==> config.mk <==
export PLATFORM = asap7
export DESIGN_NAME = mc_ctrl_flat
export DESIGN_NICKNAME = d
export VERILOG_FILES = /design/src/rtl/mc_pkg.sv /design/src/rtl/mc_if.sv /design/src/rtl/mc_decode.sv /design/src/rtl/mc_ctrl.sv /design/src/flat_wrapper.sv
export SDC_FILE = /design/constraint.sdc
export NUM_CORES = 1
export LEC_CHECK = 0
export BUFFER_PORTS_ARGS = -buffer_cell BUFx3_ASAP7_75t_R
export CAP_MARGIN = 40
export CORE_AREA = 2.5 2.5 10.7 10.9
export CORNER = TC
export DETAILED_ROUTE_END_ITERATION = 8
export DIE_AREA = 0 0 13.2 13.4
export MAX_ROUTING_LAYER = M5
export PLACE_DENSITY = 0.85
export SYNTH_ARGS = -nofsm -noshare
export SYNTH_HDL_FRONTEND = slang
export SYNTH_HIERARCHICAL = 1
export SYNTH_MINIMUM_KEEP_SIZE = 0
export SYNTH_SLANG_ARGS = --single-unit
==> constraint.sdc <==
# times in ps, capacitances in fF
create_clock -name clk -period 730 [get_ports clk]
set_input_delay 0 -clock clk [delete_from_list [all_inputs] [get_ports clk]]
set_output_delay 0 -clock clk [all_outputs]
set_load 1 [all_outputs]
==> src/rtl/mc_pkg.sv <==
// Shared encodings for the multi-cycle MIPS-subset controller.
// States, opcode/funct values, datapath select codes, instruction class bundle.
package mc_pkg;

   typedef enum logic [2:0] {
      S_FETCH  = 3'd0,
      S_DECODE = 3'd1,
      S_EXEC   = 3'd2,
      S_MEM    = 3'd3,
      S_WB     = 3'd4
   } state_t;

   localparam logic [5:0] OP_RTYPE = 6'b000000;
   localparam logic [5:0] OP_ORI   = 6'b001101;
   localparam logic [5:0] OP_LW    = 6'b100011;
   localparam logic [5:0] OP_SW    = 6'b101011;
   localparam logic [5:0] OP_BEQ   = 6'b000100;
   localparam logic [5:0] OP_LUI   = 6'b001111;
   localparam logic [5:0] OP_J     = 6'b000010;
   localparam logic [5:0] OP_JAL   = 6'b000011;

   localparam logic [5:0] FN_ADDU  = 6'b100001;
   localparam logic [5:0] FN_SUBU  = 6'b100011;
   localparam logic [5:0] FN_JR    = 6'b001000;

   localparam logic [2:0] ALU_ADD  = 3'd0;
   localparam logic [2:0] ALU_SUB  = 3'd1;
   localparam logic [2:0] ALU_OR   = 3'd2;
   localparam logic [2:0] ALU_LUI  = 3'd3;

   localparam logic [1:0] DST_RT   = 2'd0;
   localparam logic [1:0] DST_RD   = 2'd1;
   localparam logic [1:0] DST_RA   = 2'd2;

   localparam logic [1:0] WB_ALU   = 2'd0;
   localparam logic [1:0] WB_MEM   = 2'd1;
   localparam logic [1:0] WB_PC4   = 2'd2;

   typedef struct packed {
      logic addu;
      logic subu;
      logic ori;
      logic lw;
      logic sw;
      logic beq;
      logic lui;
      logic j;
      logic jal;
      logic jr;
   } ins_t;

endpackage

==> src/rtl/mc_if.sv <==
// Controller <-> datapath/memory bundle.
// master = controller side, slave = datapath/memory side.
interface mc_if #(
   parameter int RETIRE_W = 32
);
   logic [5:0]          opcode;
   logic [5:0]          funct;
   logic                imem_rdy;
   logic                dmem_rdy;
   logic                pc_en;
   logic                ir_we;
   logic                nPC_sel;
   logic                j;
   logic                jal;
   logic                jr;
   logic                reg_we;
   logic [1:0]          reg_dst;
   logic                alu_src;
   logic                ext_op;
   logic [2:0]          alu_op;
   logic [1:0]          mem_to_reg;
   logic                dmem_req;
   logic                dmem_we;
   logic                illegal;
   logic [2:0]          state_o;
   logic [RETIRE_W-1:0] retired;

   modport master (
      input  opcode, funct, imem_rdy, dmem_rdy,
      output pc_en, ir_we, nPC_sel, j, jal, jr,
      output reg_we, reg_dst, alu_src, ext_op,
      output alu_op, mem_to_reg, dmem_req, dmem_we,
      output illegal, state_o, retired
   );

   modport slave (
      output opcode, funct, imem_rdy, dmem_rdy,
      input  pc_en, ir_we, nPC_sel, j, jal, jr,
      input  reg_we, reg_dst, alu_src, ext_op,
      input  alu_op, mem_to_reg, dmem_req, dmem_we,
      input  illegal, state_o, retired
   );
endinterface

==> src/rtl/mc_decode.sv <==
// Combinational opcode/funct decoder.
// Produces a one-hot instruction class; no match flags illegal.
module mc_decode
   import mc_pkg::*;
(
   input  logic [5:0] opcode,
   input  logic [5:0] funct,
   output ins_t       ins,
   output logic       illegal
);

   always_comb begin
      ins = '0;
      unique case (opcode)
         OP_RTYPE: begin
            unique case (funct)
               FN_ADDU: ins.addu = 1'b1;
               FN_SUBU: ins.subu = 1'b1;
               FN_JR:   ins.jr   = 1'b1;
               default: ;
            endcase
         end
         OP_ORI:  ins.ori = 1'b1;
         OP_LW:   ins.lw  = 1'b1;
         OP_SW:   ins.sw  = 1'b1;
         OP_BEQ:  ins.beq = 1'b1;
         OP_LUI:  ins.lui = 1'b1;
         OP_J:    ins.j   = 1'b1;
         OP_JAL:  ins.jal = 1'b1;
         default: ;
      endcase
   end

   assign illegal = (ins == '0);

endmodule

==> src/rtl/mc_ctrl.sv <==
// Multi-cycle control FSM for the 10-instruction MIPS subset.
// One pc_en pulse per instruction, issued in its final state.
module mc_ctrl
   import mc_pkg::*;
#(
   parameter int RETIRE_W = 32
) (
   input  logic clk,
   input  logic reset,
   mc_if.master bus
);

   state_t              state;
   state_t              state_n;
   ins_t                ins;
   logic                dec_ill;
   logic                done;
   logic                in_alu;
   logic [RETIRE_W-1:0] retired_q;

   mc_decode u_dec (
      .opcode  (bus.opcode),
      .funct   (bus.funct),
      .ins     (ins),
      .illegal (dec_ill)
   );

   always_ff @(posedge clk) begin
      if (reset) begin
         state     <= S_FETCH;
         retired_q <= '0;
      end else begin
         state <= state_n;
         if (done)
            retired_q <= retired_q + RETIRE_W'(1);
      end
   end

   assign bus.state_o = state;
   assign bus.retired = retired_q;

   // ALU selects stay stable from EXEC until the instruction leaves WB
   assign in_alu = (state == S_EXEC) ||
                   (state == S_MEM)  ||
                   (state == S_WB);

   always_comb begin
      bus.alu_op  = ALU_ADD;
      bus.alu_src = 1'b0;
      bus.ext_op  = 1'b0;
      if (in_alu) begin
         unique case (1'b1)
            ins.subu,
            ins.beq: bus.alu_op = ALU_SUB;
            ins.ori: begin
               bus.alu_op  = ALU_OR;
               bus.alu_src = 1'b1;
            end
            ins.lui: begin
               bus.alu_op  = ALU_LUI;
               bus.alu_src = 1'b1;
            end
            ins.lw,
            ins.sw: begin
               bus.alu_src = 1'b1;
               bus.ext_op  = 1'b1;
            end
            default: ;
         endcase
      end
   end

   always_comb begin
      state_n        = state;
      done           = 1'b0;
      bus.pc_en      = 1'b0;
      bus.ir_we      = 1'b0;
      bus.nPC_sel    = 1'b0;
      bus.j          = 1'b0;
      bus.jal        = 1'b0;
      bus.jr         = 1'b0;
      bus.reg_we     = 1'b0;
      bus.reg_dst    = DST_RT;
      bus.mem_to_reg = WB_ALU;
      bus.dmem_req   = 1'b0;
      bus.dmem_we    = 1'b0;
      bus.illegal    = 1'b0;

      case (state)
         S_FETCH: begin
            if (bus.imem_rdy) begin
               bus.ir_we = 1'b1;
               state_n   = S_DECODE;
            end
         end
         S_DECODE: begin
            unique case (1'b1)
               dec_ill: begin
                  bus.illegal = 1'b1;
                  bus.pc_en   = 1'b1;
                  state_n     = S_FETCH;
               end
               ins.j: begin
                  bus.j = 1'b1;
                  done  = 1'b1;
               end
               ins.jal: begin
                  bus.jal        = 1'b1;
                  bus.reg_we     = 1'b1;
                  bus.reg_dst    = DST_RA;
                  bus.mem_to_reg = WB_PC4;
                  done           = 1'b1;
               end
               ins.jr: begin
                  bus.jr = 1'b1;
                  done   = 1'b1;
               end
               default: state_n = S_EXEC;
            endcase
         end
         S_EXEC: begin
            unique case (1'b1)
               ins.beq: begin
                  bus.nPC_sel = 1'b1;
                  done        = 1'b1;
               end
               ins.lw,
               ins.sw:  state_n = S_MEM;
               default: state_n = S_WB;
            endcase
         end
         S_MEM: begin
            bus.dmem_req = 1'b1;
            bus.dmem_we  = ins.sw;
            if (bus.dmem_rdy) begin
               if (ins.sw)
                  done = 1'b1;
               else
                  state_n = S_WB;
            end
         end
         S_WB: begin
            bus.reg_we = 1'b1;
            if (ins.addu || ins.subu)
               bus.reg_dst = DST_RD;
            if (ins.lw)
               bus.mem_to_reg = WB_MEM;
            done = 1'b1;
         end
         default: state_n = S_FETCH;
      endcase

      if (done) begin
         bus.pc_en = 1'b1;
         state_n   = S_FETCH;
      end

      // Reset wins combinationally so an abandoned instruction writes nothing
      if (reset) begin
         done         = 1'b0;
         state_n      = S_FETCH;
         bus.pc_en    = 1'b0;
         bus.ir_we    = 1'b0;
         bus.nPC_sel  = 1'b0;
         bus.j        = 1'b0;
         bus.jal      = 1'b0;
         bus.jr       = 1'b0;
         bus.reg_we   = 1'b0;
         bus.dmem_req = 1'b0;
         bus.dmem_we  = 1'b0;
         bus.illegal  = 1'b0;
      end
   end

endmodule

==> src/flat_wrapper.sv <==
// flat-port wrapper written by rule: the top's interface ports become plain ports
module mc_ctrl_flat import mc_pkg::*;
#(
   parameter int RETIRE_W = 32
)
  (clk, reset, bus_opcode, bus_funct, bus_imem_rdy, bus_dmem_rdy, bus_pc_en, bus_ir_we, bus_nPC_sel, bus_j, bus_jal, bus_jr, bus_reg_we, bus_reg_dst, bus_alu_src, bus_ext_op, bus_alu_op, bus_mem_to_reg, bus_dmem_req, bus_dmem_we, bus_illegal, bus_state_o, bus_retired);
  mc_if #(.RETIRE_W(RETIRE_W)) bus_i ();
  input  logic clk;
  input  logic reset;
  input wire logic [$bits(bus_i.opcode)-1:0] bus_opcode;
  input wire logic [$bits(bus_i.funct)-1:0] bus_funct;
  input wire logic [$bits(bus_i.imem_rdy)-1:0] bus_imem_rdy;
  input wire logic [$bits(bus_i.dmem_rdy)-1:0] bus_dmem_rdy;
  output wire logic [$bits(bus_i.pc_en)-1:0] bus_pc_en;
  output wire logic [$bits(bus_i.ir_we)-1:0] bus_ir_we;
  output wire logic [$bits(bus_i.nPC_sel)-1:0] bus_nPC_sel;
  output wire logic [$bits(bus_i.j)-1:0] bus_j;
  output wire logic [$bits(bus_i.jal)-1:0] bus_jal;
  output wire logic [$bits(bus_i.jr)-1:0] bus_jr;
  output wire logic [$bits(bus_i.reg_we)-1:0] bus_reg_we;
  output wire logic [$bits(bus_i.reg_dst)-1:0] bus_reg_dst;
  output wire logic [$bits(bus_i.alu_src)-1:0] bus_alu_src;
  output wire logic [$bits(bus_i.ext_op)-1:0] bus_ext_op;
  output wire logic [$bits(bus_i.alu_op)-1:0] bus_alu_op;
  output wire logic [$bits(bus_i.mem_to_reg)-1:0] bus_mem_to_reg;
  output wire logic [$bits(bus_i.dmem_req)-1:0] bus_dmem_req;
  output wire logic [$bits(bus_i.dmem_we)-1:0] bus_dmem_we;
  output wire logic [$bits(bus_i.illegal)-1:0] bus_illegal;
  output wire logic [$bits(bus_i.state_o)-1:0] bus_state_o;
  output wire logic [$bits(bus_i.retired)-1:0] bus_retired;
  assign bus_i.opcode = bus_opcode;
  assign bus_i.funct = bus_funct;
  assign bus_i.imem_rdy = bus_imem_rdy;
  assign bus_i.dmem_rdy = bus_dmem_rdy;
  assign bus_pc_en = bus_i.pc_en;
  assign bus_ir_we = bus_i.ir_we;
  assign bus_nPC_sel = bus_i.nPC_sel;
  assign bus_j = bus_i.j;
  assign bus_jal = bus_i.jal;
  assign bus_jr = bus_i.jr;
  assign bus_reg_we = bus_i.reg_we;
  assign bus_reg_dst = bus_i.reg_dst;
  assign bus_alu_src = bus_i.alu_src;
  assign bus_ext_op = bus_i.ext_op;
  assign bus_alu_op = bus_i.alu_op;
  assign bus_mem_to_reg = bus_i.mem_to_reg;
  assign bus_dmem_req = bus_i.dmem_req;
  assign bus_dmem_we = bus_i.dmem_we;
  assign bus_illegal = bus_i.illegal;
  assign bus_state_o = bus_i.state_o;
  assign bus_retired = bus_i.retired;
  mc_ctrl #(.RETIRE_W(RETIRE_W)) u_core (.clk(clk), .reset(reset), .bus(bus_i));
endmodule
==> impl.org, run 1 <==
** Outcome
- Run status :: finished clean

** STA
- Minimum clock period after layout :: just over 400 ps
- Setup repair after global routing missed its margin :: no
- Final setup violation count :: 0
- The worst pin sits at a relative slew slack of 22.8%.
- Final period utilization :: 56.0%
- The final count of hold timing violations was 0.
- Final hold slack :: 7.00 ps
- The final-report max-slew violation count is 0.
- Slew at the pin closest to its max-slew limit :: 247 ps
- Setup_tns :: 0 ps
- Fmax achieved :: 2.45 GHz
- Between clock sinks in the finished design, the worst skew comes to 4.62 ps.

** Pwr
- IR analysis of the VDD net gives a maximum drop of 0.000940 V.
- In this run the static leakage power is between 0.04 and 0.05 uW.
- For this design the ratio of total power to cell area is 3070 nW/um^2.

** Global routing
- The first global-routing pass estimated roughly 1500 um of wire.
- Largest net degree at the start of global routing :: 34
- Across every metal layer, demand over resource in global routing totals 8.14%.
- Total overflow reported by the global router :: 0
- Number of global-route vias before repair :: 3,075

** Critical path
- Category of the most critical setup path :: reg2reg
- Nature of the critical path startpoint :: flip-flop
- Of all nets on the critical path, the largest fanout is 32.
- On the critical path, the stage with the largest delay is an instance of AND4x1_ASAP7_75t_R.
- Setup slack on the worst flop-to-flop path :: 321 ps
- Worst EP required :: about 770 ps
- The signal on the critical path passes through NAND2x1, OR2x2, AND4x1, OA31x2, OA21x2.
- The worst setup path is captured at a flip-flop.
- Largest stage delay, worst path :: 128 ps
- Arrival time of data at the critical path endpoint :: 449 ps

** Route
- Overall via count from detail_route :: 3,318
- DRC :: 0
- Before antenna repair, the detailed router went through 4 iterations.
- In this run the remaining antenna-violating nets after routing total 0.
- Total wire length :: 949 um
- Detail-routed via count per cell :: between 7 and 8
- Routed len/inst :: 2.07 um
- Drt first-iter violations :: 108

** Yosys
- Proportion of register bits with asynchronous set or reset after synthesis :: 0%
- Yosys warning count :: 34
- Cell count after synthesis :: around 340
- The synthesized netlist occupies a cell area of 37.9 um^2.
- A synthesized cell averages between 0.1 and 0.15 um^2.
- Proportion of synthesized chip area in sequential cells :: 27.0%
- Number of nets in the synthesized netlist :: 358
- Counting distinct cell types in the post-synthesis netlist gives 34.
- Main flop type after synthesis :: DFFHQNx1_ASAP7_75t_R
- Post-synthesis sequential element count :: 35

** Clocking
- For this design, the sink count on the clock tree is 35.
- Number of levels the H-tree was split into :: 2
- The cell sitting at the root of the clock tree is a BUFx2_ASAP7_75t_R.
- CTS clk-pin slew, worst paths :: 31 ps
- TritonCTS built the clock tree.
- Gates resized, CTS repair :: 0
- TritonCTS created 5 clock buffers.
- For the worst-skew pair, the clock arrives at the later sink with an insertion delay of 52 ps.
- The longest clock path from root to sink contains 2 buffers.

** Worst hold path
- Type of the most critical hold path :: in2reg

** Die
- Core region area :: 66.0 um^2
- The floorplan step defined a die boundary enclosing around 180 um^2.
- Initial core utilization :: between 50% and 60%
- Die outline width :: about 13 um
- Num rows :: 30
- Ports :: 70
- Floorplan die height :: 13.4 um

** Finish
- Diode count :: 0
- The final layout contains 416 nets.
- The area growth from synthesis to layout is 17.8%.
- Fraction of final layout cells sized beyond drive strength 1 :: 32.8%

** Placed design
- Port Buffers :: 68
- The congestion estimate from routability-driven global placement came to 0.602.
- The HPWL after detailed placement is 745 um.

** Job
- Max-cap violations in this run came to 0.
==> layout by cell type (no fill, tap or decap) <==
cell type             instances
OR4x1_ASAP7_75t_R            25
AO21x1_ASAP7_75t_R           22
OR5x1_ASAP7_75t_R             6
OR2x2_ASAP7_75t_R            14
OA222x2_ASAP7_75t_R           1
OAI21x1_ASAP7_75t_R           2
OR5x2_ASAP7_75t_R             1
BUFx2_ASAP7_75t_R             8
OA22x2_ASAP7_75t_R            1
OR4x2_ASAP7_75t_R             1
DFFHQNx1_ASAP7_75t_R         35
AO21x2_ASAP7_75t_R            1
NAND2x1_ASAP7_75t_R           8
AND4x1_ASAP7_75t_R           10
AND3x1_ASAP7_75t_R           21
NOR3x1_ASAP7_75t_R            4
OA21x2_ASAP7_75t_R           10
OA31x2_ASAP7_75t_R            5
OA211x2_ASAP7_75t_R           6
AO31x2_ASAP7_75t_R            3
NOR2x1_ASAP7_75t_R           35
XNOR2x2_ASAP7_75t_R           1
BUFx3_ASAP7_75t_R            68
TIELOx1_ASAP7_75t_R           1
AOI211x1_ASAP7_75t_R          1
INVx2_ASAP7_75t_R             2
AND5x1_ASAP7_75t_R           15
AND2x2_ASAP7_75t_R            8
INVx1_ASAP7_75t_R            53
OR3x1_ASAP7_75t_R            28
AOI21x1_ASAP7_75t_R           2
OR3x2_ASAP7_75t_R             1
==> Yosys cell counts, types with 2 or more instances <==
library cell          number  area, um^2
AND2x2_ASAP7_75t_R         8       0.700
AND3x1_ASAP7_75t_R        21        1.84
AND4x1_ASAP7_75t_R        10        1.02
AND5x1_ASAP7_75t_R        15        1.75
AO21x1_ASAP7_75t_R        22        1.92
AO31x2_ASAP7_75t_R         3       0.700
AOI21x1_ASAP7_75t_R        2       0.233
BUFx2_ASAP7_75t_R         15        1.09
BUFx3_ASAP7_75t_R          2       0.175
DFFHQNx1_ASAP7_75t_R      35        10.2
INVx1_ASAP7_75t_R         53        2.32
INVx2_ASAP7_75t_R          2       0.117
NAND2x1_ASAP7_75t_R        8       0.700
NOR2x1_ASAP7_75t_R        35        3.06
NOR3x1_ASAP7_75t_R         4       0.642
OA211x2_ASAP7_75t_R        6       0.700
OA21x2_ASAP7_75t_R        10        1.02
OA31x2_ASAP7_75t_R         5        1.09
OAI21x1_ASAP7_75t_R        2       0.233
OR2x2_ASAP7_75t_R         14        1.22
OR3x1_ASAP7_75t_R         28        2.45
OR4x1_ASAP7_75t_R         25        2.55
OR5x1_ASAP7_75t_R          6       0.700
==> registers in the layout, indices dropped and copies added, names as in the netlist <==
register	flops
u_core/bus.retired	32
u_core/bus.state_o	3
==> kinds of logic (layout without fill, tap and decap cells) <==
kind of cell | after synthesis | count (layout) | synth area share [%]
flops | 35 | 35 | 27.0
xor+xnor | 1 | 1 | 0.424
compound gates | 54 | 54 | 17.2
other cells | 1 | 1 | 0.116
buf+inv | 74 | 131 | 10.5
simple gates | 177 | 177 | 44.9
==> final timing paths <==
path,startpoint,end,cells after the start
max,u_core/bus.state_o[0]$_SDFFE_PP0P_,u_core/bus.retired[16]$_SDFFE_PP0P_,5
min,reset,u_core/bus.retired[2]$_SDFFE_PP0P_,4
max reg2reg,u_core/bus.state_o[0]$_SDFFE_PP0P_,u_core/bus.retired[16]$_SDFFE_PP0P_,5
min reg2reg,u_core/bus.retired[2]$_SDFFE_PP0P_,u_core/bus.retired[2]$_SDFFE_PP0P_,1
==> cell type report <==
type                       instances  area, um^2
clock buffer                       6       0.437
fill                             387        21.4
inverter                          55        2.43
multi-input combinational        232        23.6
sequential                        35        10.2
tap                               60        1.75
tie                                1      0.0437
timing repair buffer              70        6.09
==> critical path, delay by kind of cell (launching register included) <==
| kind | cells | cell delay [ps] |
|---|---|---|
| simple gates | 3 | 202 |
| compound gates | 2 | 96 |
| flops | 1 | 88 |
==> per-stage QoR <==
| step | total power [uW] | setup slack [ps] | instance area (um^2) | utilization [%] | std cells |
|---|---|---|---|---|---|
| 2_1_floorplan | 104 | 435 | 37.9 | - | 342 |
| 3_3_place_gp | 112 | 333 | 44.0 | 66.7 | 451 |
| 3_5_place_dp | 113 | 327 | 44.0 | 66.7 | 451 |
| 4_1_cts | 137 | 325 | 44.6 | 67.5 | 459 |
| 5_1_grt | 141 | 305 | 44.6 | 67.5 | 459 |
| 6_report | 137 | 321 | 44.6 | 67.5 | 459 |
==> report_power, final <==
group | leakage (uW) | internal [uW] | switching, uW
Combinational | 0.0360 | 18.8 | 26.3
Clock | 0.000409 | 8.38 | 18.1
Sequential | 0.00767 | 60.2 | 5.30
==> routing by layer <==
metal	routed length (um)	track usage, %	part of all wire (%)	vias to the layer above
M1	-	-	-	1328
M2	303	11.3	32	1733
M3	452	12.7	48	227
M4	170	5.08	18	30
M5	23	1.48	2.4	0
M6	0	-	0	0
M7	0	-	0	-
==> what timing repair did <==
item | in CTS | in global routing
endpoints found under the hold margin | 11 | 0
hold buffers | 2 | 0
setup buffers | 0 | 0
Power figures use the tool's default switching activity.
==> run 2: changes to the inputs <==
- ABC_AREA: not set -> 1
- CORE_AREA: 2.5 2.5 10.7 10.9 -> 2.5 2.5 12 12.2
- DIE_AREA: 0 0 13.2 13.4 -> 0 0 14.5 14.7
- PLACE_DENSITY: 0.85 -> 0.82
- clock period: 730 -> 420 ps (I/O delays scaled with it)
==> run 2 against run 1 <==
Non-clock buffer count grew 7; synthesized area grew 34%; final cell count grew 29%; clock skew grew 1.0 ps; via count grew 6.7%; critical path type is now reg2out; largest power group unchanged.
==> impl.org, run 2 <==
** Route
- DRC :: 0 (unchanged)
- Routed len/inst :: 1.78 um (was 2.07 um)
- The wire length on M4 was 132 um (was 170 um).
- The final antenna-violating net count came to 0 (unchanged).
- The detailed-routing iteration count for the pre-antenna-repair pass came to 3 (was 4).
- The total detailed-routing wirelength came to 1050 um (was 949 um).
- Length of routed M3 wiring :: 532 um (was 452 um)
- Detail-routed via count per cell :: 6.00 (was 7.23)
- The iteration-0 DRC count of the detailed router came to 32 (was 108).
- The wire length the detailed router placed on M2 came to 357 um (was 303 um).
- Overall via count from detail_route :: 3,541 (was 3,318)

** Pwr
- The total power density per cell area came to 3320 nW/um^2 (was 3070 nW/um^2).
- The leakage power summed over all cells came to 0.0539 uW (was 0.0441 uW).
- The highest ir drop seen on vdd was 0.00128 V (was 0.000940 V).

** Finish
- Nets :: 535 (was 416)
- The synthesis-to-layout area growth came to 15.0% (was 17.8%).
- Flip-flop count of the largest register after layout :: 32 (unchanged)
- Multi-input combinational cell area :: 35.1 um^2 (was 23.6 um^2)
- The leading cell type in the layout, fill and taps excluded is NOR2x1_ASAP7_75t_R (was BUFx3_ASAP7_75t_R).
- The total of fill cells in the finished design came to 507 (was 387).
- Final core utilization :: 65.4% (was 67.5%)
- Non-filler cells, final :: 590 (was 459)
- Most used cells in the layout excluding fill and tap cells :: NOR2x1_ASAP7_75t_R, BUFx3_ASAP7_75t_R, INVx1_ASAP7_75t_R (was BUFx3_ASAP7_75t_R, INVx1_ASAP7_75t_R, NOR2x1_ASAP7_75t_R, DFFHQNx1_ASAP7_75t_R, OR3x1_ASAP7_75t_R)
- The storage element area was 10.2 um^2 (unchanged).
- Fraction of final layout cells sized beyond drive strength 1 :: 29.6% (was 32.8%)
- Diode count :: 0 (unchanged)

** Clocking
- The clock latency on the worst-skew pair came to 55 ps (was 52 ps).
- CTS buffer count :: 5 (unchanged)
- Post-CTS setup buffer count :: 0 (unchanged)
- The largest buffer count on any clock path was 2 (unchanged).
- CTS Hold Buffers Added :: 6 (was 2)
- The TritonCTS clock tree is done (unchanged).
- The H-tree depth was 2 (unchanged).
- The clock-pin slew on the worst setup and hold paths was 39 ps (was 31 ps).
- Gates resized, CTS repair :: 0 (unchanged)
- Count of clock tree sinks :: 35 (unchanged)
- The buffer type at the clock tree root was BUFx2_ASAP7_75t_R (unchanged).

** Yosys
- The count of state elements after synthesis is 35 (unchanged).
- The most used flip-flop cell after synthesis was DFFHQNx1_ASAP7_75t_R (unchanged).
- Number of distinct standard cells referenced by the synthesized netlist :: 27 (was 34)
- Average cell area after synthesis :: 0.113 um^2 (was 0.111 um^2)
- The fraction of synthesized cell area taken by the top area cell type was 20.1% (was 27.0%).
- Cell types occupying the most area after synthesis :: DFFHQNx1_ASAP7_75t_R, NOR2x1_ASAP7_75t_R, NAND2x1_ASAP7_75t_R, NAND3x1_ASAP7_75t_R, INVx1_ASAP7_75t_R (was DFFHQNx1_ASAP7_75t_R, NOR2x1_ASAP7_75t_R, OR4x1_ASAP7_75t_R, OR3x1_ASAP7_75t_R, INVx1_ASAP7_75t_R)
- Cell count after synthesis :: 450 (was 342)
- The post-synthesis instance area is 50.8 um^2 (was 37.9 um^2).
- The number of synthesis warnings was 34 (unchanged).
- The dominant cell by count in the synthesized netlist is NOR2x1_ASAP7_75t_R (was INVx1_ASAP7_75t_R).
- Leading area contributor after synthesis :: DFFHQNx1_ASAP7_75t_R (unchanged)
- Proportion of synthesized chip area in sequential cells :: 20.1% (was 27.0%)
- The number of nets in the synthesized netlist is 466 (was 358).
- Ranking of synthesized cells by instance count :: NOR2x1_ASAP7_75t_R, INVx1_ASAP7_75t_R, NAND2x1_ASAP7_75t_R, DFFHQNx1_ASAP7_75t_R, OAI21x1_ASAP7_75t_R (was INVx1_ASAP7_75t_R, DFFHQNx1_ASAP7_75t_R, NOR2x1_ASAP7_75t_R, OR3x1_ASAP7_75t_R, OR4x1_ASAP7_75t_R)
- Proportion of register bits with asynchronous set or reset after synthesis :: 0% (unchanged)

** Global routing
- The global route total overflow is 0 (unchanged).
- The most crowded layer after global routing was M3 (unchanged).
- Largest net degree at the start of global routing :: 24 (was 34)
- Overall fraction of global-route tracks in use :: 7.91% (was 8.14%)
- The M2 demand-to-capacity share in global routing is 11.6% (was 11.3%).
- Number of global-route vias before repair :: 3,554 (was 3,075)
- The global-route track usage on M4 is 3.40% (was 5.08%).
- Global-route wire length before repair :: 1710 um (was 1490 um)
- The M3 track demand over resource was 13.1% (was 12.7%).

** STA
- Setup repair after global routing missed its margin: no (unchanged).
- Minimum clock period after layout :: 358 ps
- Static timing analysis puts the maximum clock frequency at 2.79 GHz.
- The final count of hold timing violations was 0 (unchanged).
- The remaining max-slew budget at the tightest pin was 60.1% (was 22.8%).
- The maximum clock skew at final layout came to 5.63 ps (was 4.62 ps).
- Final setup violation count :: 0 (unchanged)
- The final-report max-slew violation count was 0 (unchanged).
- Setup_tns :: 0 ps (unchanged)
- The transition at the pin with the smallest max-transition slack is 128 ps (was 247 ps).
- Final period utilization :: 85.2%
- The post-layout worst setup margin was 62.0 ps (was 321 ps).

** Critical path
- The data arrival time at the worst-slack endpoint is 358 ps (was 449 ps).
- Worst EP required :: 420 ps (was 770 ps)
- CP max stage cell :: DFFHQNx1_ASAP7_75t_R (was AND4x1_ASAP7_75t_R)
- Cell class contributing the biggest share of worst-path delay :: simple AND/OR/NAND/NOR gates (unchanged)
- The critical path launch point type was a flip-flop (unchanged).
- The cell that appears most often on the critical path is NAND2x2_ASAP7_75t_R.
- The biggest fanout along the worst timing path came to 11 (was 32).
- CP endpoint kind :: primary output (was flip-flop)
- The origin of the worst setup path is u_core/bus.state_o[1]$_SDFFE_PP0P_ (was u_core/bus.state_o[0]$_SDFFE_PP0P_).
- Category of the most critical setup path :: reg2out (was reg2reg)
- The startpoint of the worst register-to-register path was u_core/bus.state_o[1]$_SDFFE_PP0P_ (was u_core/bus.state_o[0]$_SDFFE_PP0P_).
- Largest stage delay, worst path :: 112 ps (was 128 ps)
- Cell-by-cell listing of the critical path: INVx6, NAND2x2, NOR3x1, NOR2x2, NAND2x2, AO21x1, BUFx3 (was NAND2x1, OR2x2, AND4x1, OA31x2, OA21x2).
- Sum of buffers and inverters on the critical path :: 2 (was 0)

** Die
- Die outline width :: 14.5 um (was 13.2 um)
- Ports :: 70 (unchanged)
- Floorplan die height :: 14.7 um (was 13.4 um)
- The starting density of the core came to 56.8% (was 57.3%).
- Num rows :: 35 (was 30)
- Core region area :: 89.3 um^2 (was 66.0 um^2)
- The die area was 213 um^2 (was 177 um^2).

** Placed design
- The half-perimeter wire length after detailed placement was 891 um (was 745 um).
- Gpl congestion :: 0.640 (was 0.602)
- Port Buffers :: 68 (unchanged)
- The cell total after placement is 576 (was 451).
- The setup slack after placement came to 82.2 ps (was 327 ps).

** Worst hold path
- The origin of the worst min-delay path is reset (unchanged).
- Type of the most critical hold path :: in2reg (unchanged)

** Outcome
- Run status: finished clean (unchanged).

** Job
- The max-capacitance violation count was 0 (unchanged).
## run 2: cell count changes in the layout (fill, tap and decap cells not counted), moves of 15 or more
cell,delta
NAND3x1_ASAP7_75t_R,+22
NAND2x2_ASAP7_75t_R,+19
NAND2x1_ASAP7_75t_R,+57
AOI21x1_ASAP7_75t_R,+17
AND5x1_ASAP7_75t_R,-15
OR3x1_ASAP7_75t_R,-26
OAI21x1_ASAP7_75t_R,+23
OR4x1_ASAP7_75t_R,-25
NOR2x1_ASAP7_75t_R,+61
## run 2: cells by family after synthesis
kind of cell | after synthesis | synth area share, %
flops | 35 | 20.1
other cells | 1 | 0.0862
buf+inv | 90 | 10.7
compound gates | 60 | 13.0
xor+xnor | 2 | 0.632
simple gates | 262 | 55.4
## run 2: stage by stage
| stage | hold WS (ps) | cell area, um^2 | total power, uW |
|---|---|---|---|
| 2_1_floorplan | 14.4 | 50.8 | 127 |
| 3_3_place_gp | 43.8 | 57.2 | 134 |
| 3_5_place_dp | 45.1 | 57.2 | 135 |
| 4_1_cts | 1.79 | 58.4 | 195 |
| 5_1_grt | 5.60 | 58.4 | 198 |
| 6_report | 3.90 | 58.4 | 194 |
## run 2: path summary, 6_finish.rpt
path / slack [ps] / depth (start not counted) / endpoint
worst max-delay path: 62 / 7 / bus_pc_en
worst min register to register: 63 / 1 / u_core/bus.retired[3]$_SDFFE_PP0P_
worst min-delay path: 4 / 3 / u_core/bus.retired[19]$_SDFFE_PP0P_
worst max register to register: 75 / 8 / u_core/bus.retired[12]$_SDFFE_PP0P_
## run 2: cell type report
class                      count  share of cell area [%]
inverter                      75                    6.12
sequential                    35                    17.5
clock inverter                 2                   0.300
tap                           70                    3.50
tie                            1                  0.0749
multi-input combinational    324                    60.1
timing repair buffer          77                    11.5
clock buffer                   6                   0.974
## run 2: worst min-delay path: cells and delay by family
| family | cells | cell delay (ps) |
|---|---|---|
| AND/OR/NAND/NOR | 1 | 24 |
| buffers and inverters | 2 | 51 |
## run 2: power by group
group	leakage, uW	total, uW	internal (uW)	switching (uW)
combinational	0.0454	30.9	11.7	19.1
clock	0.000853	62.6	24.6	37.9
sequential	0.00766	100	98.4	1.95
## run 2: per-layer routing
layer,share of wire [%],vias up
M4,13,35
M6,0,0
M1,-,1503
M3,51,186
M7,0,-
M2,34,1817
M5,2.7,0
==> run 3: changes to the inputs <==
- CELL_PAD_IN_SITES_DETAIL_PLACEMENT: not set -> 0
- CELL_PAD_IN_SITES_GLOBAL_PLACEMENT: not set -> 1
- CORE_AREA: 2.5 2.5 12 12.2 -> 2.5 2.5 13 13.2
- DIE_AREA: 0 0 14.5 14.7 -> 0 0 15.5 15.7
- PLACE_DENSITY: 0.82 -> not set
- PLACE_DENSITY_LB_ADDON: not set -> 0.1
- REMOVE_ABC_BUFFERS: not set -> 1
- clock period: 420 -> 417 ps (I/O delays scaled with it)
==> run 3 against run 2 <==
Clock power rose by 3.4%; power rose by 1.5%; die area rose by 14%; largest power group unchanged; combinational power barely moved; core utilization fell by 11 points; setup slack got worse by 3.4 ps.
==> impl.org, run 3 (synthesis gave the netlist of run 2 again) <==
** Job
- The max-capacitance violation count came to 0 (unchanged).

** Worst hold path
- The path type of the worst min-delay path is in2reg (unchanged).
- The origin of the worst min-delay path is bus_imem_rdy (was reset).

** Finish
- Most used cells in the layout excluding fill and tap cells: NOR2x1_ASAP7_75t_R, BUFx3_ASAP7_75t_R, INVx1_ASAP7_75t_R (unchanged).
- The total of fill cells in the finished design came to 635 (was 507).
- Non-filler cells, final :: 597 (was 590)
- The share of layout cells above drive strength 1 came to 29.8% (was 29.6%).
- Most frequent standard cell in the layout excluding fill and tap cells :: NOR2x1_ASAP7_75t_R (unchanged)
- Diode count :: 0 (unchanged)
- Nets :: 536 (was 535)
- Area growth from synthesis to final layout :: 15.4% (was 15.0%)
- The number of flip-flops in the largest register is 32 (unchanged).

** STA
- For this run, the top clock speed supported by timing is 2.79 GHz.
- Clock Skew :: 5.40 ps (was 5.63 ps)
- Setup repair after global routing missed its margin :: no (unchanged)
- Number of failing hold endpoints at the final stage :: 0 (unchanged)
- Max-slew violation total from the final report :: 0 (unchanged)
- The setup-violating endpoint count in the final report came to 0 (unchanged).
- Final period utilization :: 85.9%
- Minimum clock period after layout :: 358 ps
- The worst hold margin was 12.5 ps (was 3.90 ps).
- The remaining max-slew budget at the tightest pin came to 59.9% (was 60.1%).
- The transition at the pin with the smallest max-transition slack was 128 ps (about the same).
- The setup TNS came to 0 ps (unchanged).

** Global routing
- The global-route wire length before repair came to 1750 um (was 1710 um).
- Overall fraction of global-route tracks in use :: 7.14% (was 7.91%)
- Largest net degree at the start of global routing :: 24 (unchanged)
- The global route total overflow was 0 (unchanged).
- The number of global-route vias before repair came to 3,518 (was 3,554).

** Clocking
- The number of CTS-inserted buffers is 5 (unchanged).
- CTS clk-pin slew, worst paths :: 38 ps (was 39 ps)
- CTS Buffer Depth :: 2 (unchanged)
- Post-CTS setup buffer count :: 0 (unchanged)
- Clock latency of the later-clocked register in the worst-skew pair :: 56 ps (was 55 ps)
- The buffer type at the clock tree root was BUFx2_ASAP7_75t_R (unchanged).
- The H-tree depth was 2 (unchanged).
- Gates resized, CTS repair :: 0 (unchanged)
- TritonCTS clock tree :: done (unchanged)
- Count of clock tree sinks :: 35 (unchanged)

** Route
- DR pass1 iterations :: 2 (was 3)
- Detail-routed via count per cell :: 5.97 (was 6.00)
- The average detailed-routed wire length per instance is 1.84 um (was 1.78 um).
- The iteration-0 DRC count of the detailed router was 40 (was 32).
- Detail Route Antenna Nets :: 0 (unchanged)
- Total wire length :: 1100 um (was 1050 um)
- Overall via count from detail_route :: 3,564 (was 3,541)
- DRC :: 0 (unchanged)

** Die
- The height of the die came to 15.7 um (was 14.7 um).
- Ports :: 70 (unchanged)
- The die area came to 243 um^2 (was 213 um^2).
- The starting density of the core is 47.5% (was 56.8%).
- Num rows :: 38 (was 35)
- The floorplan core area is 107 um^2 (was 89.3 um^2).
- The horizontal die dimension came to 15.5 um (was 14.5 um).

** Placed design
- The half-perimeter wire length after detailed placement was 909 um (was 891 um).
- The placer's final routability congestion estimate is 0.597 (was 0.640).
- Cells after DPL :: 582 (was 576)
- Port Buffers :: 68 (unchanged)

** Pwr
- The power share of the clock group is 32.9% (was 32.3%).
- The leakage power summed over all cells is 0.0538 uW (was 0.0539 uW).
- Internal power contribution :: 136 uW (was 135 uW)
- Fraction of power spent switching nets :: 31.1% (was 30.4%)
- The switching power summed over all nets was 61.2 uW (was 59.0 uW).
- Power density normalized to cell area :: 3360 nW/um^2 (was 3320 nW/um^2)
- The highest ir drop seen on vdd came to 0.00174 V (was 0.00128 V).
- Power share of the combinational group :: 15.8% (was 15.9%)
- The sequential cell fraction of total power came to 51.3% (was 51.8%).

** Outcome
- Run status :: finished clean (unchanged)

** Critical path
- The endpoint type of the worst setup path is a primary output (unchanged).
- The startpoint of the worst register-to-register path is u_core/bus.state_o[1]$_SDFFE_PP0P_ (unchanged).
- Beginning of the critical path :: u_core/bus.state_o[1]$_SDFFE_PP0P_ (unchanged)
- The data arrival time at the worst-slack endpoint came to 358 ps (about the same).
- Worst-path fanout max :: 11 (unchanged)
- The type of the worst setup path was reg2out (unchanged).
- The required time at the worst-slack endpoint was 417 ps (was 420 ps).
- The critical path launch point type was a flip-flop (unchanged).
[run 3: power by group through the flow]
| stage | Combinational [uW] | Clock [uW] | Sequential (uW) |
|---|---|---|---|
| CTS | 31.4 | 66.2 | 101 |
| global placement | 29.9 | 0 | 106 |
| detailed placement | 30.1 | 0 | 106 |
| floorplan | 19.1 | 0 | 106 |
| finish | 31.1 | 64.7 | 101 |
| global route | 32.7 | 68.3 | 101 |
[run 3: per-stage QoR]
stage / worst slack, ps / instance area [um^2] / power (uW) / util [%]
after floorplan: 68.3 / 48.9 / 125 / -
after global placement: 73.8 / 57.3 / 136 / 53.6
after detailed placement: 69.9 / 57.3 / 136 / 53.6
after CTS: 56.2 / 58.6 / 199 / 54.8
after global routing: 44.5 / 58.6 / 202 / 54.8
final: 58.6 / 58.6 / 197 / 54.8
[run 3: final cells by class]
type                       instances  area (um^2)  share of cell area [%]
tap                               76         2.22                    3.78
sequential                        35         10.2                    17.4
clock inverter                     2        0.175                   0.299
clock buffer                       6        0.569                   0.971
tie                                1       0.0437                  0.0747
multi-input combinational        324         35.1                    59.9
timing repair buffer              78         6.72                    11.5
inverter                          75         3.57                    6.10
[run 3: critical path, cell delays in order (launching register included)]
cell and delay (ps):
DFFHQNx1_ASAP7_75t_R 113, INVx6_ASAP7_75t_R 20, NAND2x2_ASAP7_75t_R 21, NOR3x1_ASAP7_75t_R 35, NOR2x2_ASAP7_75t_R 26, NAND2x2_ASAP7_75t_R 35
AO21x1_ASAP7_75t_R 33, BUFx3_ASAP7_75t_R 19
[run 3: repair_timing]
item / CTS / global route
endpoints found under the hold margin: 15 / 0
endpoints found under the setup margin: 0 / 0
hold buffers: 7 / 0
[run 3: layer usage]
metal | routed length, um | track usage, % | share of wire (%)
M5 | 38 | 1.39 | 3.5
M7 | 0 | - | 0
M4 | 113 | 3.15 | 10
M2 | 410 | 10.5 | 37
M3 | 536 | 11.5 | 49
M6 | 0 | - | 0
[run 3: worst paths after layout]
| path | end | cells past startpoint | slack [ps] |
|---|---|---|---|
| hold reg to reg | u_core/bus.retired[3]$_SDFFE_PP0P_ | 1 | 62 |
| setup / recovery | bus_pc_en | 7 | 59 |
| hold / removal | u_core/bus.state_o[0]$_SDFFE_PP0P_ | 7 | 13 |
| setup reg to reg | u_core/bus.retired[14]$_SDFFE_PP0P_ | 8 | 65 |
